Note: the PDK is modified. The flow below ran on IHP SG13G2 with a modified .lib file, in which the cells' delays, pin capacitances and power were randomly rescaled. The results are therefore not those of the original IHP SG13G2. The other PDK files (.lef, .gds, wire RC) are unchanged.

## src/rtl/button_conditioner_if.sv

```systemverilog
// Button conditioner signal bundle: raw active-low pins in, clean
// debounced level and event pulses out.
interface button_conditioner_if #(
    parameter int NUM_BTN = 3
);
    logic [NUM_BTN-1:0] btn_n;        // raw pins, 0 = pressed
    logic [NUM_BTN-1:0] btn_level;    // debounced state, 1 = pressed
    logic [NUM_BTN-1:0] btn_press;    // one-cycle pulse on accepted press
    logic [NUM_BTN-1:0] btn_release;  // one-cycle pulse on accepted release
    logic [NUM_BTN-1:0] btn_long;     // one-cycle pulse after a long hold
    logic [NUM_BTN-1:0] btn_toggle;   // flips on every accepted press

    // Board / consumer side: drives the pins, observes the events
    modport master (
        output btn_n,
        input  btn_level,
        input  btn_press,
        input  btn_release,
        input  btn_long,
        input  btn_toggle
    );

    // Conditioner side
    modport slave (
        input  btn_n,
        output btn_level,
        output btn_press,
        output btn_release,
        output btn_long,
        output btn_toggle
    );
endinterface

```

## src/rtl/button_conditioner.sv

```systemverilog
// Push-button front end: two-flop synchroniser per pin, then an
// independent debounce/hold state machine per channel producing a clean
// level, press/release/long-press pulses and a press-toggled flag.
module button_conditioner #(
    parameter int NUM_BTN     = 3,
    parameter int DEB_CYCLES  = 1000000,
    parameter int LONG_CYCLES = 100000000,
    parameter int CNT_W       = 32
) (
    input  logic               clk,
    input  logic               rst_n,
    button_conditioner_if.slave bus
);

    localparam logic [CNT_W-1:0] DEB_LAST  = CNT_W'(DEB_CYCLES - 1);
    localparam logic [CNT_W-1:0] LONG_LAST = CNT_W'(LONG_CYCLES - 1);

    typedef enum logic [1:0] {
        IDLE,
        DEB_PRESS,
        PRESSED,
        DEB_RELEASE
    } state_t;

    logic [NUM_BTN-1:0] s1_reg;
    logic [NUM_BTN-1:0] s2_reg;

    // Two-flop synchroniser; resets to the released (high) pin level
    always_ff @(posedge clk) begin
        if (!rst_n) begin
            s1_reg <= '1;
            s2_reg <= '1;
        end else begin
            s1_reg <= bus.btn_n;
            s2_reg <= s1_reg;
        end
    end

    genvar gi;
    generate
        for (gi = 0; gi < NUM_BTN; gi++) begin : g_ch
            state_t           state_reg,     state_next;
            logic [CNT_W-1:0] deb_cnt_reg,   deb_cnt_next;
            logic [CNT_W-1:0] hold_cnt_reg,  hold_cnt_next;
            logic             long_done_reg, long_done_next;
            logic             level_reg,     level_next;
            logic             toggle_reg,    toggle_next;
            logic             press_reg,     press_next;
            logic             release_reg,   release_next;
            logic             long_reg,      long_next;
            logic             p;

            // Internal polarity: 1 while the synchronised button is held
            assign p = ~s2_reg[gi];

            // Channel state and registered outputs
            always_ff @(posedge clk) begin
                if (!rst_n) begin
                    state_reg     <= IDLE;
                    deb_cnt_reg   <= '0;
                    hold_cnt_reg  <= '0;
                    long_done_reg <= 1'b0;
                    level_reg     <= 1'b0;
                    toggle_reg    <= 1'b0;
                    press_reg     <= 1'b0;
                    release_reg   <= 1'b0;
                    long_reg      <= 1'b0;
                end else begin
                    state_reg     <= state_next;
                    deb_cnt_reg   <= deb_cnt_next;
                    hold_cnt_reg  <= hold_cnt_next;
                    long_done_reg <= long_done_next;
                    level_reg     <= level_next;
                    toggle_reg    <= toggle_next;
                    press_reg     <= press_next;
                    release_reg   <= release_next;
                    long_reg      <= long_next;
                end
            end

            // Debounce / hold decisions; pulses default low every cycle
            always_comb begin
                state_next     = state_reg;
                deb_cnt_next   = deb_cnt_reg;
                hold_cnt_next  = hold_cnt_reg;
                long_done_next = long_done_reg;
                level_next     = level_reg;
                toggle_next    = toggle_reg;
                press_next     = 1'b0;
                release_next   = 1'b0;
                long_next      = 1'b0;
                case (state_reg)
                    IDLE: begin
                        if (p) begin
                            state_next   = DEB_PRESS;
                            deb_cnt_next = '0;
                        end
                    end
                    DEB_PRESS: begin
                        if (!p) begin
                            state_next = IDLE;
                        end else if (deb_cnt_reg == DEB_LAST) begin
                            state_next     = PRESSED;
                            press_next     = 1'b1;
                            level_next     = 1'b1;
                            toggle_next    = ~toggle_reg;
                            hold_cnt_next  = '0;
                            long_done_next = 1'b0;
                        end else begin
                            deb_cnt_next = deb_cnt_reg + 1'b1;
                        end
                    end
                    PRESSED: begin
                        if (!p) begin
                            state_next   = DEB_RELEASE;
                            deb_cnt_next = '0;
                        end else if (hold_cnt_reg == LONG_LAST && !long_done_reg) begin
                            long_next      = 1'b1;
                            long_done_next = 1'b1;
                        end else if (hold_cnt_reg < LONG_LAST) begin
                            hold_cnt_next = hold_cnt_reg + 1'b1;
                        end
                    end
                    DEB_RELEASE: begin
                        // hold_cnt is frozen here so a short glitch does not
                        // restart the long-press timer
                        if (p) begin
                            state_next = PRESSED;
                        end else if (deb_cnt_reg == DEB_LAST) begin
                            state_next   = IDLE;
                            release_next = 1'b1;
                            level_next   = 1'b0;
                        end else begin
                            deb_cnt_next = deb_cnt_reg + 1'b1;
                        end
                    end
                    default: begin
                        state_next = IDLE;
                    end
                endcase
            end

            assign bus.btn_level[gi]   = level_reg;
            assign bus.btn_press[gi]   = press_reg;
            assign bus.btn_release[gi] = release_reg;
            assign bus.btn_long[gi]    = long_reg;
            assign bus.btn_toggle[gi]  = toggle_reg;
        end
    endgenerate

endmodule

```

## src/flat_wrapper.sv

```systemverilog
// flat-port wrapper written by rule: the top's interface ports become plain ports
module button_conditioner_flat 
#(
    parameter int NUM_BTN     = 3,
    parameter int DEB_CYCLES  = 1000000,
    parameter int LONG_CYCLES = 100000000,
    parameter int CNT_W       = 32
)
  (clk, rst_n, bus_btn_n, bus_btn_level, bus_btn_press, bus_btn_release, bus_btn_long, bus_btn_toggle);
  button_conditioner_if #(.NUM_BTN(NUM_BTN)) bus_i ();
  input  logic clk;
  input  logic rst_n;
  input wire logic [$bits(bus_i.btn_n)-1:0] bus_btn_n;
  output wire logic [$bits(bus_i.btn_level)-1:0] bus_btn_level;
  output wire logic [$bits(bus_i.btn_press)-1:0] bus_btn_press;
  output wire logic [$bits(bus_i.btn_release)-1:0] bus_btn_release;
  output wire logic [$bits(bus_i.btn_long)-1:0] bus_btn_long;
  output wire logic [$bits(bus_i.btn_toggle)-1:0] bus_btn_toggle;
  assign bus_i.btn_n = bus_btn_n;
  assign bus_btn_level = bus_i.btn_level;
  assign bus_btn_press = bus_i.btn_press;
  assign bus_btn_release = bus_i.btn_release;
  assign bus_btn_long = bus_i.btn_long;
  assign bus_btn_toggle = bus_i.btn_toggle;
  button_conditioner #(.NUM_BTN(NUM_BTN), .DEB_CYCLES(DEB_CYCLES), .LONG_CYCLES(LONG_CYCLES), .CNT_W(CNT_W)) u_core (.clk(clk), .rst_n(rst_n), .bus(bus_i));
endmodule
```

## config.mk

```make
export PLATFORM = ihp-sg13g2
export DESIGN_NAME = button_conditioner_flat
export DESIGN_NICKNAME = d
export VERILOG_FILES = /design/src/rtl/button_conditioner_if.sv /design/src/rtl/button_conditioner.sv /design/src/flat_wrapper.sv
export SDC_FILE = /design/constraint.sdc
export NUM_CORES = 1
export LEC_CHECK = 0
export BUFFER_PORTS_ARGS = -buffer_cell sg13g2_buf_2
export CORE_UTILIZATION = 50
export DETAILED_ROUTE_END_ITERATION = 8
export LIB_FILES = /design/modified/sg13g2_stdcell_typ_1p20V_25C.lib
export PLACE_DENSITY = 0.68
export REMOVE_ABC_BUFFERS = 1
export SETUP_SLACK_MARGIN = 0.3
export SYNTH_ARGS = -nofsm -noshare
export SYNTH_HDL_FRONTEND = slang
export SYNTH_SLANG_ARGS = --single-unit
```

## constraint.sdc

```tcl
create_clock -name clk -period 5.3 [get_ports clk]
set_input_delay 0.795 -clock clk [delete_from_list [all_inputs] [get_ports clk]]
set_output_delay 0.795 -clock clk [all_outputs]
set_load 0.02 [all_outputs]
```

## ihp-sg13g2_excerpts/config.mk

```make
# Some lines of ihp-sg13g2/config.mk
# The design's config.mk overrides what is set with ?=.
export DONT_USE_CELLS += \
sg13g2_lgcp_1 \
sg13g2_sighold \
sg13g2_slgcp_1 \
sg13g2_dfrbp_2
export IO_PLACER_V ?= Metal2
export IO_PLACER_H ?= Metal3
export MIN_ROUTING_LAYER    ?= Metal2
export MAX_ROUTING_LAYER    ?= Metal5
```

## ihp-sg13g2_excerpts/tech.lef

```lef
# Some lines of ihp-sg13g2/lef/sg13g2_tech.lef
LAYER Metal2
  TYPE ROUTING ;
  DIRECTION VERTICAL ;
  PITCH 0.48 ;
  WIDTH 0.20 ;
END Metal2
LAYER Metal3
  TYPE ROUTING ;
  DIRECTION HORIZONTAL ;
  PITCH 0.42 ;
  WIDTH 0.20 ;
END Metal3
LAYER Metal4
  TYPE ROUTING ;
  DIRECTION VERTICAL ;
  PITCH 0.48 ;
  WIDTH 0.20 ;
END Metal4
LAYER Metal5
  TYPE ROUTING ;
  DIRECTION HORIZONTAL ;
  PITCH 0.42 ;
  WIDTH 0.20 ;
END Metal5
# Some lines of ihp-sg13g2/lef/sg13g2_stdcell.lef
SITE CoreSite
  CLASS CORE ;
  SIZE 0.48 BY 3.78 ;
END CoreSite
```

## ihp-sg13g2_excerpts/setRC.tcl

```tcl
# Some lines of ihp-sg13g2/setRC.tcl
# Resistance in kohm and capacitance in pF, per um of wire. Final timing uses extracted values instead.
set_layer_rc -layer Metal2 -resistance 2.53519E-03 -capacitance 1.69121E-04
set_layer_rc -layer Metal3 -resistance 1.54329E-03 -capacitance 1.82832E-04
set_layer_rc -layer Metal4 -resistance 6.31424E-04 -capacitance 1.66454E-04
set_layer_rc -layer Metal5 -resistance 6.84051E-04 -capacitance 8.57431E-05
set_wire_rc -signal -resistance 2.07259E-03 -capacitance 1.73072E-04
set_wire_rc -clock -resistance 2.48603E-03 -capacitance 1.44812E-04
```

## ihp-sg13g2_excerpts/modified/cells.lib

```liberty
/* Modified .lib (not the original IHP SG13G2 values) */
/* An excerpt, not the whole library; the values are the modified ones that the flow read. Cells:
   for some kinds of gate, the type with the most instances after synthesis. Some cells of the worst
   setup path after layout are included. Delay tables are given for some arcs of that path, cut to
   the rows and columns near its slews and loads. Where several tables fit an arc's edges, the
   slowest sets its delay; tables that set no delay on this path are left out. Further tables are
   examples, with their first few index points only. Other cells, attributes and tables are omitted.
   */
/* /design/modified/sg13g2_stdcell_typ_1p20V_25C.lib (modified) */
library (sg13g2_stdcell_typ_1p20V_25C) {
  delay_model : table_lookup;
  capacitive_load_unit (1,pf);
  leakage_power_unit : "1pW";
  time_unit : "1ns";
  voltage_unit : "1V";
  input_threshold_pct_fall : 50;
  input_threshold_pct_rise : 50;
  nom_voltage : 1.2;
  output_threshold_pct_fall : 50;
  output_threshold_pct_rise : 50;
  slew_lower_threshold_pct_fall : 20;
  slew_lower_threshold_pct_rise : 20;
  slew_upper_threshold_pct_fall : 80;
  slew_upper_threshold_pct_rise : 80;
  power_lut_template (POWER_7x7ds1) {
    variable_1 : input_transition_time;
    variable_2 : total_output_net_capacitance;
  }
  lu_table_template (TIMING_DELAY_7x7ds1) {
    variable_1 : input_net_transition;
    variable_2 : total_output_net_capacitance;
  }
  power_lut_template (passive_POWER_7x1ds1) {
    variable_1 : input_transition_time;
  }
  cell (sg13g2_a21oi_1) {
    area : 9.072;
    cell_leakage_power : 233.533;
    pin (Y) {
      direction : "output";
      function : "!((A1*A2)+B1)";
      max_capacitance : 0.3;
      timing () {
        related_pin : "A1";
        timing_sense : negative_unate;
        timing_type : combinational;
        cell_rise (TIMING_DELAY_7x7ds1) {
          index_1 ("0.0186, 0.0966");
          index_2 ("0.001, 0.0234, 0.039");
          values ( \
            "0.0581686, 0.221592, 0.333233", \
            "0.0900833, 0.261841, 0.374008" \
          );
        }
      }
    }
    pin (A1) {
      direction : "input";
      capacitance : 0.00349615;
      rise_capacitance : 0.00346367;
      fall_capacitance : 0.00352863;
    }
    pin (A2) {
      direction : "input";
      capacitance : 0.00353741;
      rise_capacitance : 0.00359115;
      fall_capacitance : 0.00348367;
    }
    pin (B1) {
      direction : "input";
      capacitance : 0.00333882;
      rise_capacitance : 0.00342061;
      fall_capacitance : 0.00325704;
    }
  }
  cell (sg13g2_and2_1) {
    area : 9.072;
    cell_leakage_power : 198.158;
    pin (X) {
      direction : "output";
      function : "(A*B)";
      max_capacitance : 0.3;
      timing () {
        related_pin : "A";
        timing_sense : positive_unate;
        timing_type : combinational;
        cell_rise (TIMING_DELAY_7x7ds1) {
          index_1 ("0.0186, 0.0966, 0.174");
          index_2 ("0.001, 0.0234");
          values ( \
            "0.0914905, 0.186413", \
            "0.135912, 0.232178", \
            "0.165063, 0.262469" \
          );
        }
      }
    }
    pin (A) {
      direction : "input";
      capacitance : 0.00233916;
      rise_capacitance : 0.00234082;
      fall_capacitance : 0.00233748;
    }
    pin (B) {
      direction : "input";
      capacitance : 0.00233323;
      rise_capacitance : 0.00238234;
      fall_capacitance : 0.00228412;
    }
  }
  cell (sg13g2_buf_1) {
    area : 7.2576;
    cell_leakage_power : 173.198;
    pin (X) {
      direction : "output";
      function : "A";
      max_capacitance : 0.3;
      timing () {
        related_pin : "A";
        timing_sense : positive_unate;
        timing_type : combinational;
        cell_fall (TIMING_DELAY_7x7ds1) {
          index_1 ("0.0966, 0.174");
          index_2 ("0.0234, 0.039");
          values ( \
            "0.143557, 0.178856", \
            "0.165099, 0.200507" \
          );
        }
      }
      internal_power () {
        related_pin : "A";
        rise_power (POWER_7x7ds1) {
          index_1 ("0.0186, 0.0966, 0.174");
          index_2 ("0.001, 0.0234");
          values ( \
            "0.00314293, 0.00336843", \
            "0.00299368, 0.00317851", \
            "0.00301457, 0.00315016" \
          );
        }
      }
    }
    pin (A) {
      direction : "input";
      capacitance : 0.00244446;
      rise_capacitance : 0.00247615;
      fall_capacitance : 0.00241277;
    }
  }
  cell (sg13g2_dfrbpq_1) {
    area : 48.9888;
    cell_leakage_power : 689.197;
    pin (Q) {
      direction : "output";
      function : "IQ";
      max_capacitance : 0.3;
      timing () {
        related_pin : "CLK";
        timing_sense : non_unate;
        timing_type : rising_edge;
        cell_fall (TIMING_DELAY_7x7ds1) {
          index_1 ("0.0186, 0.0966");
          index_2 ("0.001, 0.0234");
          values ( \
            "0.231428, 0.313677", \
            "0.287841, 0.370279" \
          );
        }
      }
    }
    pin (CLK) {
      direction : "input";
      capacitance : 0.00340671;
      rise_capacitance : 0.0036523;
      fall_capacitance : 0.00312018;
      internal_power () {
        rise_power (passive_POWER_7x1ds1) {
          index_1 ("0.0186, 0.0966, 0.174");
          values ( \
            "0.0104945, 0.0101275, 0.0101526" \
          );
        }
      }
    }
    pin (D) {
      direction : "input";
      capacitance : 0.00174613;
      rise_capacitance : 0.00173372;
      fall_capacitance : 0.00175856;
    }
    pin (RESET_B) {
      direction : "input";
      capacitance : 0.00625659;
      rise_capacitance : 0.00626881;
      fall_capacitance : 0.00624641;
    }
    ff (IQ,IQN) {
      clear : "RESET_B'";
      clocked_on : "CLK";
      next_state : "D";
    }
  }
  cell (sg13g2_inv_1) {
    area : 5.4432;
    cell_leakage_power : 135.457;
    pin (Y) {
      direction : "output";
      function : "!(A)";
      max_capacitance : 0.3;
      timing () {
        related_pin : "A";
        timing_sense : negative_unate;
        timing_type : combinational;
        cell_rise (TIMING_DELAY_7x7ds1) {
          index_1 ("0.0186, 0.0966, 0.174");
          index_2 ("0.001, 0.0234, 0.039");
          values ( \
            "0.0224155, 0.0925376, 0.139669", \
            "0.0434184, 0.138843, 0.187853", \
            "0.0539106, 0.175523, 0.230248" \
          );
        }
      }
    }
    pin (A) {
      direction : "input";
      capacitance : 0.00252336;
      rise_capacitance : 0.0025689;
      fall_capacitance : 0.00247782;
    }
  }
  cell (sg13g2_mux2_1) {
    area : 18.144;
    cell_leakage_power : 335.021;
    pin (X) {
      direction : "output";
      function : "(!S*A0)+(S*A1)";
      max_capacitance : 0.3;
      timing () {
        related_pin : "A0";
        timing_sense : positive_unate;
        timing_type : combinational;
        cell_rise (TIMING_DELAY_7x7ds1) {
          index_1 ("0.0186, 0.0966, 0.174");
          index_2 ("0.001, 0.0234");
          values ( \
            "0.138417, 0.262146", \
            "0.200638, 0.32495", \
            "0.242979, 0.368855" \
          );
        }
      }
    }
    pin (A0) {
      direction : "input";
      capacitance : 0.00230786;
      rise_capacitance : 0.0023431;
      fall_capacitance : 0.00227261;
    }
    pin (A1) {
      direction : "input";
      capacitance : 0.00239423;
      rise_capacitance : 0.00242933;
      fall_capacitance : 0.00235913;
    }
    pin (S) {
      direction : "input";
      capacitance : 0.00419176;
      rise_capacitance : 0.00423017;
      fall_capacitance : 0.00415334;
    }
  }
  cell (sg13g2_nand2_1) {
    area : 7.2576;
    cell_leakage_power : 216.926;
    pin (Y) {
      direction : "output";
      function : "!(A*B)";
      max_capacitance : 0.3;
      timing () {
        related_pin : "A";
        timing_sense : negative_unate;
        timing_type : combinational;
        cell_rise (TIMING_DELAY_7x7ds1) {
          index_1 ("0.0186, 0.0966, 0.174");
          index_2 ("0.001, 0.0234, 0.039");
          values ( \
            "0.0220365, 0.0842545, 0.126193", \
            "0.0423944, 0.125628, 0.169062", \
            "0.0525539, 0.158409, 0.207031" \
          );
        }
      }
    }
    pin (A) {
      direction : "input";
      capacitance : 0.00245304;
      rise_capacitance : 0.00248849;
      fall_capacitance : 0.00241759;
    }
    pin (B) {
      direction : "input";
      capacitance : 0.0025314;
      rise_capacitance : 0.00263163;
      fall_capacitance : 0.00243117;
    }
  }
  cell (sg13g2_nor2_1) {
    area : 7.2576;
    cell_leakage_power : 109.459;
    pin (Y) {
      direction : "output";
      function : "!(A+B)";
      max_capacitance : 0.3;
      internal_power () {
        related_pin : "B";
        rise_power (POWER_7x7ds1) {
          index_1 ("0.0186, 0.0966, 0.174");
          index_2 ("0.001, 0.0234");
          values ( \
            "0.00214703, 0.00254861", \
            "0.00206685, 0.00230515", \
            "0.00221496, 0.00228389" \
          );
        }
      }
    }
    pin (A) {
      direction : "input";
      capacitance : 0.00291905;
      rise_capacitance : 0.00289169;
      fall_capacitance : 0.00294641;
    }
    pin (B) {
      direction : "input";
      capacitance : 0.0028023;
      rise_capacitance : 0.00287306;
      fall_capacitance : 0.00273153;
    }
  }
  cell (sg13g2_nor4_2) {
    area : 21.7728;
    pin (Y) {
      direction : "output";
      function : "!(A+B+C+D)";
      max_capacitance : 0.6;
      timing () {
        related_pin : "B";
        timing_sense : negative_unate;
        timing_type : combinational;
        cell_rise (TIMING_DELAY_7x7ds1) {
          index_1 ("0.0186, 0.0966");
          index_2 ("0.001, 0.0468");
          values ( \
            "0.146835, 0.526068", \
            "0.181845, 0.562913" \
          );
        }
      }
    }
    pin (A) {
      direction : "input";
      capacitance : 0.00552852;
      rise_capacitance : 0.00546466;
      fall_capacitance : 0.00559238;
    }
    pin (B) {
      direction : "input";
      capacitance : 0.00548847;
      rise_capacitance : 0.00547182;
      fall_capacitance : 0.00550512;
    }
    pin (C) {
      direction : "input";
      capacitance : 0.00544518;
      rise_capacitance : 0.00547214;
      fall_capacitance : 0.00541821;
    }
    pin (D) {
      direction : "input";
      capacitance : 0.00531261;
      rise_capacitance : 0.00548993;
      fall_capacitance : 0.00513529;
    }
  }
  cell (sg13g2_o21ai_1) {
    area : 9.072;
    cell_leakage_power : 268.477;
    pin (Y) {
      direction : "output";
      function : "!((A1+A2)*B1)";
      max_capacitance : 0.3;
      timing () {
        related_pin : "B1";
        timing_sense : negative_unate;
        timing_type : combinational;
        when : "(!A1 * A2)";
        cell_rise (TIMING_DELAY_7x7ds1) {
          index_1 ("0.0186, 0.0966");
          index_2 ("0.001, 0.0234");
          values ( \
            "0.0285703, 0.113211", \
            "0.0544913, 0.160509" \
          );
        }
      }
    }
    pin (A1) {
      direction : "input";
      capacitance : 0.00313554;
      rise_capacitance : 0.00322169;
      fall_capacitance : 0.0030494;
    }
    pin (A2) {
      direction : "input";
      capacitance : 0.00310676;
      rise_capacitance : 0.00328061;
      fall_capacitance : 0.0029329;
    }
    pin (B1) {
      direction : "input";
      capacitance : 0.00298496;
      rise_capacitance : 0.00306865;
      fall_capacitance : 0.00290127;
    }
  }
  cell (sg13g2_or3_1) {
    area : 12.7008;
    cell_leakage_power : 318.219;
    pin (X) {
      direction : "output";
      function : "(A+B+C)";
      max_capacitance : 0.3;
    }
    pin (A) {
      direction : "input";
      capacitance : 0.00241263;
      rise_capacitance : 0.00242247;
      fall_capacitance : 0.0024028;
    }
    pin (B) {
      direction : "input";
      capacitance : 0.0023507;
      rise_capacitance : 0.00238487;
      fall_capacitance : 0.00231652;
    }
    pin (C) {
      direction : "input";
      capacitance : 0.00223486;
      rise_capacitance : 0.00232443;
      fall_capacitance : 0.00214531;
    }
  }
  cell (sg13g2_or4_1) {
    area : 14.5152;
    pin (X) {
      direction : "output";
      function : "(A+B+C+D)";
      max_capacitance : 0.3;
      timing () {
        related_pin : "D";
        timing_sense : positive_unate;
        timing_type : combinational;
        cell_fall (TIMING_DELAY_7x7ds1) {
          index_1 ("0.0186, 0.0966, 0.174");
          index_2 ("0.001, 0.0234");
          values ( \
            "0.24344, 0.393469", \
            "0.288176, 0.438818", \
            "0.329648, 0.48098" \
          );
        }
      }
    }
    pin (A) {
      direction : "input";
      capacitance : 0.0024067;
      rise_capacitance : 0.00241895;
      fall_capacitance : 0.00239445;
    }
    pin (B) {
      direction : "input";
      capacitance : 0.00232235;
      rise_capacitance : 0.00235499;
      fall_capacitance : 0.00228972;
    }
    pin (C) {
      direction : "input";
      capacitance : 0.00229188;
      rise_capacitance : 0.00233929;
      fall_capacitance : 0.00224448;
    }
    pin (D) {
      direction : "input";
      capacitance : 0.00221553;
      rise_capacitance : 0.00231251;
      fall_capacitance : 0.00211855;
    }
  }
  cell (sg13g2_tiehi) {
    area : 7.2576;
    cell_leakage_power : 105.1;
    pin (L_HI) {
      direction : "output";
      function : "1";
    }
  }
  cell (sg13g2_xor2_1) {
    area : 14.5152;
    cell_leakage_power : 388.116;
    pin (X) {
      direction : "output";
      function : "(A^B)";
      max_capacitance : 0.3;
      timing () {
        related_pin : "A";
        timing_sense : non_unate;
        timing_type : combinational;
        cell_rise (TIMING_DELAY_7x7ds1) {
          index_1 ("0.0186, 0.0966, 0.174");
          index_2 ("0.001, 0.0234, 0.039");
          values ( \
            "0.108643, 0.352734, 0.519911", \
            "0.161578, 0.413969, 0.58169", \
            "0.193973, 0.465516, 0.634641" \
          );
        }
      }
    }
    pin (A) {
      direction : "input";
      capacitance : 0.00608999;
      rise_capacitance : 0.00616247;
      fall_capacitance : 0.00601749;
    }
    pin (B) {
      direction : "input";
      capacitance : 0.00544375;
      rise_capacitance : 0.00552978;
      fall_capacitance : 0.00535772;
    }
  }
}
```

(results with the modified .lib)
==> Word-level counts from Yosys, hierarchy flattened <==
Index checks and enable logic that the tools add are counted.
{ "word_totals": {"reg_bits": 222, "in_bits": 5, "output_inout_bits": 15, "wordCells": 234} }
{ "classes": {"addsub": 6, "order_cmp": 3, "n_eq_ne": 51, "mux": 90, "bitwise_logic": 13, "n_reduce_logical": 42} }
{ "op_table": {"columns": ["operator", "count"], "rows": [
  ["two-way mux 32 bit", 30],
  ["case mux 32 bit (4 select lines)", 3],
  ["adder 32 x 1 -> 32 bit, second input constant", 6],
  ["case mux 32 bit (2 select lines)", 3],
  ["equality test 32 x 20 -> 1 bit, second input constant", 3],
  ["equality test 32 x 27 -> 1 bit, second input constant", 3],
  ["< comparator 32 x 27 -> 1 bit, second input constant", 3],
  ["two-way mux 2 bit", 18],
  ["!= test 2 x 1 -> 1 bit, second input constant", 18],
  ["AND reduction 5 bit", 6],
  ["two-way mux 1 bit", 27],
  ["!= test 2 bit, second input constant", 12],
  ["case mux 2 bit (4 select lines)", 3],
  ["AND reduction 4 bit", 6],
  ["AND reduction 3 bit", 6],
  ["AND reduction 6 bit", 3],
  ["OR reduction 3 bit", 6],
  ["NOT 1 bit", 13],
  ["equality test 2 bit, second input constant", 6],
  ["case mux 1 bit (2 select lines)", 6],
  ["nonzero test 2 bit", 6],
  ["!= test 3 x 1 -> 1 bit, second input constant", 3],
  ["!= test 3 bit, second input constant", 3],
  ["equality test 2 x 1 -> 1 bit, second input constant", 3],
  ["3 further kinds", 9]
]} }

==> Longest topological paths before layout <==
{ "depth": {"ltp_word": 5, "depth_mapped": 12, "mapped_depth_nobuf": 7} }

==> Worst setup path before layout <==
Ideal clock, no wire load.
{ "synth_path": {"kind": "register to register", "startpoint": "register u_core.g_ch[2].deb_cnt_reg[7]", "endpoint": "register u_core.g_ch[2].hold_cnt_reg[17]", "setup_time_ns": 0.198, "t_arrival_ns": 2.056, "t_required_ns": 5.102, "path_slack_ns": 3.046, "path_stages_with_launch": 9, "path_buffers": 1, "synth_period_minus_slack_ns": 2.254, "path_cell_list": "dfrbpq_1 or4_1 or3_1 or4_1 nor4_2 o21ai_1 buf_2 or3_1 a21oi_1"} }
{ "synth_via": {"elab_chain_cells": 3} }
{ "synth_lines": {"columns": ["item", "line_no", "text"], "rows": [
  ["start: declaration", "button_conditioner.sv:43", "logic [CNT_W-1:0] deb_cnt_reg, deb_cnt_next;"],
  ["start signal: assignment", "button_conditioner.sv:70", "deb_cnt_reg <= deb_cnt_next;"],
  ["equality test 32 x 20 -> 1 bit", "button_conditioner.sv:102", "end else if (deb_cnt_reg == DEB_LAST) begin"],
  ["!= test 2 x 1 -> 1 bit (no line)", null, null],
  ["AND reduction 6 bit (no line)", null, null],
  ["end signal: assignment", "button_conditioner.sv:71", "hold_cnt_reg <= hold_cnt_next;"],
  ["end: declaration", "button_conditioner.sv:44", "logic [CNT_W-1:0] hold_cnt_reg, hold_cnt_next;"]
]} }
No other way between the ends.
A chain may end at the register's enable or synchronous reset.

==> Final worst setup path <==
{ "layout_path": {"startpoint": "register u_core.g_ch[1].deb_cnt_reg[25]", "endpoint": "register u_core.g_ch[1].hold_cnt_reg[11]"} }
{ "layout_via": {"elab_chain_cells": 3} }
{ "layout_lines": {"columns": ["item", "line_no"], "rows": [
  ["start: declaration", "button_conditioner.sv:43"],
  ["start signal: assignment", "button_conditioner.sv:70"],
  ["equality test 32 x 20 -> 1 bit", "button_conditioner.sv:102"],
  ["!= test 2 x 1 -> 1 bit (no line)", null],
  ["AND reduction 6 bit (no line)", null],
  ["end signal: assignment", "button_conditioner.sv:71"],
  ["end: declaration", "button_conditioner.sv:44"]
]} }
No other way between the ends.

==> The excerpt's cells in the synthesized netlist <==
{ "synth_cells_by_type": {"columns": ["cell_type", "count", "area_um2"], "rows": [
  ["dfrbpq_1", 222, 10875.5],
  ["nor2_1", 175, 1270.1],
  ["buf_1", 109, 791.1],
  ["nand2_1", 90, 653.2],
  ["a21oi_1", 85, 771.1],
  ["o21ai_1", 64, 580.6],
  ["inv_1", 63, 342.9],
  ["and2_1", 56, 508.0],
  ["xor2_1", 51, 740.3],
  ["mux2_1", 23, 417.3],
  ["or3_1", 19, 241.3],
  ["or4_1", 14, 203.2],
  ["nor4_2", 5, 108.9],
  ["tiehi", 1, 7.3],
  ["types not in the excerpt (20)", 407, 4510.0],
  ["all cells", 1384, 22020.8]
]} }

==> Worst setup path after layout, arc by arc <==
Loads are pin plus wire capacitance. Wire resistance can move a delay away from a plain table lookup.
{ "layout_launch": {"kind": "register to register", "launch_clk_at_ns": 0.3118} }
{ "layout_path_arcs": {"columns": ["cell_type", "arc", "edges", "wire_delay_in_ns", "in_slew_ns", "load_cap_pF", "cell_delay_ns", "out_arrival_ns"], "rows": [
  ["dfrbpq_1", "CLK->Q", "rise->fall", 0.0000, 0.0272, 0.0232, 0.3190, 0.6308],
  ["or4_1", "A->X", "fall->fall", 0.0004, 0.1160, 0.0033, 0.3912, 1.0224],
  ["or4_1", "D->X", "fall->fall", 0.0000, 0.0741, 0.0062, 0.3105, 1.3329],
  ["nor4_2", "B->Y", "fall->rise", 0.0001, 0.0882, 0.0359, 0.4679, 1.8009],
  ["buf_1", "A->X", "rise->rise", 0.0002, 0.4831, 0.0361, 0.2630, 2.0641],
  ["and2_1", "A->X", "rise->rise", 0.0006, 0.1560, 0.0135, 0.2125, 2.2772],
  ["o21ai_1", "A1->Y", "rise->fall", 0.0001, 0.0942, 0.0183, 0.1658, 2.4431],
  ["buf_1", "A->X", "fall->fall", 0.0002, 0.1670, 0.0292, 0.1760, 2.6192],
  ["or4_1", "C->X", "fall->fall", 0.0001, 0.0982, 0.0051, 0.3602, 2.9795],
  ["o21ai_1", "B1->Y", "fall->rise", 0.0000, 0.0858, 0.0025, 0.0576, 3.0372]
]} }
{ "layout_capture": {"t_arrival_ns": 3.0372, "t_required_ns": 5.4201, "path_slack_ns": 2.3829} }

(results with the modified .lib)
==> impl_results.md <==
- Full die area: between 0.05 and 0.06 sq mm
- Syn_area_per_cell: 15.9 sq um
- Share of post-route cells with drive strength above 1: 0.0418
- Max cap viols: 0
- Top cells by count, synth: dfrbpq_1 (222), nor2_1 (175), buf_1 (109), nand2_1 (90), a21oi_1 (85)
- Synth top area share: 0.494
- Vias/cell: between 5 and 6
- Layout Cell Area excl Fill: 0.0248 sq mm
- DR pass1 iterations: 6
- Core box area: between 0.04 and 0.05 sq mm
- Root buffer cell: buf_8
- Final net count: approximately 1600
- Drt drc: 0
- R2r worst-path depth: 9
- Mux contribution to synthesized area: 0.0190
- Vias in the first global route: roughly 9500
- Most frequent cell after synthesis: dfrbpq_1
- Compound-cell area share of the yosys netlist: 0.0933
- CTS tree: built
- Synth Flop Type: dfrbpq_1
- H-Tree Depth: 2
- Synth warn: 1
- Max-fanout violation count: 0
- Peak Freq: around 340 MHz
- Area occupied by registers: roughly 0.011 sq mm
- # setup viols final: 0
- Hold WC Path Type: flop to flop
- N_diodes: 0
- Num CTS Buffers: 33
- Area growth, synth to finish: 12.6%
- Hold path depth: 1
- Pwr dens: 129 mW/mm^2
- Post-CTS Resized: 0
- Clock Tree Buf Depth: 3
- Slew @ Worst Pin: just under 0.6 ns
- Xor/xnor share of the synthesized area: 0.0567
- HPWL Detailed: between 20 and 25 mm
- Post-synth cell types: 34
- PnR worst setup slack: 2.38 ns
- Initial antenna violation count: 0
- Critical register-to-register path startpoint: u_core.g_ch[1].deb_cnt_reg[25]
- Well Taps: 0
- Post-synthesis simple-gate area fraction: 0.281
- Top area cells in the synthesized netlist: dfrbpq_1 (49%), nor2_1 (5.8%), buf_1 (3.6%)
- Critical Path End Type: flop
- Largest net degree at the start of global routing: 9
- Die height: ~240 um
- CP arrival: slightly above 3 ns
- CP startpoint kind: flop
- I/O pin cnt: 20
- Final Power: between 3 and 4 mW
- Mean routed wirelength per cell: around 21 um
- First-pass GRT wire length: about 55 mm
- Hold endpoint: u_core.s2_reg[0]
- Seq/Total Area, Yosys: 0.494
- Initial DRC Count: around 360
- Final hold slack: between 0.3 and 0.4 ns
- Final hold viol count: 0
- R2R Setup Slk: around 2.4 ns
- Site row count: between 50 and 60
- Dpl ws: around 2.5 ns
- Initial Util: 0.506
- Multi-input gate area: just under 0.01 sq mm
- Synthesized flop and latch total: 222
- Routed WL: between 30 and 40 mm
- DP Area: approximately 0.023 sq mm
- Area leader, netlist: dfrbpq_1
- Outcome: completed
- Gr usage total: 0.0717
- Placer Congestion: around 0.46
- Slew HR: 0.766
- RSZ-0062 raised after global routing: false
- Min Tclk post-route: slightly below 3 ns
- PortBufs: 19
- Combinational family with the most area after synthesis: simple AND/OR/NAND/NOR gates
- Congestion Overflow GR: 0
- Die W: between 200 and 250 um
- Fin crit share: 0.550
- Final slew viol count: 0
- Crit-path max FO: 8
- Synth Instances: around 1400
- Hold_buf cts: 0
- Final setup TNS: 0 ns
- Clock skew: about 0.0053 ns
- Post-route ant nets: 0
- Mapped cell area: about 0.022 sq mm
- Clock slew at reported path FFs: around 0.030 ns
- Worst EP required: around 5.4 ns
- Maximum VDD drop: approximately 2300 uV
- Post-CTS Setup Inserts: 0
- Hold_sp: u_core.s1_reg[0]
- P_leak: 2270 nW
- CP Class: flop to flop
- Clk Latency, worst-skew pair: ~0.31 ns
- Total clock sinks: around 220
- R2R Path End: u_core.g_ch[1].hold_cnt_reg[11]
- Layout fillers: around 2300
- Via count: a little over 9000
## worst max-delay path, stage by stage, from the launching register on
cell      delay, ns
dfrbpq_1       0.32
or4_1          0.39
or4_1          0.31
nor4_2         0.47
buf_1          0.26
and2_1         0.21
o21ai_1        0.17
buf_1          0.18
or4_1          0.36
o21ai_1        0.06
## how the worst max path moves through the flow
| stage | startpoint | end | slack, ns | cells after the start |
|---|---|---|---|---|
| 4_1_cts | u_core.g_ch[1].deb_cnt_reg[25] | u_core.g_ch[1].hold_cnt_reg[11] | 2.41 | 9 |
| 3_3_place_gp | u_core.g_ch[1].deb_cnt_reg[25] | u_core.g_ch[1].hold_cnt_reg[23] | 2.56 | 9 |
| 5_1_grt | u_core.g_ch[1].deb_cnt_reg[0] | u_core.g_ch[1].deb_cnt_reg[24] | 2.16 | 10 |
| 3_5_place_dp | u_core.g_ch[1].deb_cnt_reg[25] | u_core.g_ch[1].hold_cnt_reg[11] | 2.45 | 9 |
| 6_report | u_core.g_ch[1].deb_cnt_reg[25] | u_core.g_ch[1].hold_cnt_reg[11] | 2.38 | 9 |
| 2_1_floorplan | u_core.g_ch[1].deb_cnt_reg[25] | u_core.g_ch[1].deb_cnt_reg[5] | 2.62 | 7 |
## final cells by class
class / count / share of cell area
tie: 222 / 0.0650
sequential: 222 / 0.439
clock buffer: 34 / 0.0569
inverter: 63 / 0.0138
multi-input combinational: 978 / 0.400
timing repair buffer: 84 / 0.0260
## cells in the final DEF (no fill, tap or decap), types with 12 or more instances in the layout
| cell type | n |
|---|---|
| o21ai_1 | 64 |
| a21oi_1 | 85 |
| or4_1 | 14 |
| a21o_1 | 30 |
| nand3_1 | 70 |
| and2_1 | 56 |
| and4_1 | 28 |
| tiehi | 222 |
| nand2_1 | 90 |
| dfrbpq_1 | 222 |
| xnor2_1 | 35 |
| nor3_1 | 30 |
| or3_1 | 19 |
| nor2_1 | 175 |
| nand4_1 | 67 |
| buf_2 | 19 |
| buf_16 | 28 |
| a22oi_1 | 15 |
| nor4_1 | 35 |
| xor2_1 | 51 |
| or2_1 | 12 |
| mux2_1 | 23 |
| nand2b_1 | 26 |
| inv_1 | 63 |
| buf_1 | 65 |
## logic make-up after synthesis
group,after synthesis
xor gates and xnor gates,86
muxes,23
and+or+nand+nor,664
DFF,222
other,1
buffers and inverters,183
AOI/OAI and AO/OA,205
## power breakdown
group	switching, mW	internal, mW
logic	0.0551	0.00880
clock network	0.517	0.465
registers	0.00298	2.16
## per-layer routing
metal / global-route usage / vias to the layer above / routed length [um] / part of all wire
Metal1: - / 5145 / - / -
Metal2: 0.181 / 4082 / 18100 / 0.55
Metal3: 0.113 / 128 / 14200 / 0.43
Metal4: 0 / 0 / 624 / 0.019
Metal5: 0 / - / 0 / 0
## metrics by stage
step	std cells	util
floorplan	1485	-
global placement	1569	0.537
detailed placement	1569	0.537
CTS	1603	0.570
global route	1603	0.570
finish	1603	0.570
Power figures use the tool's default switching activity.
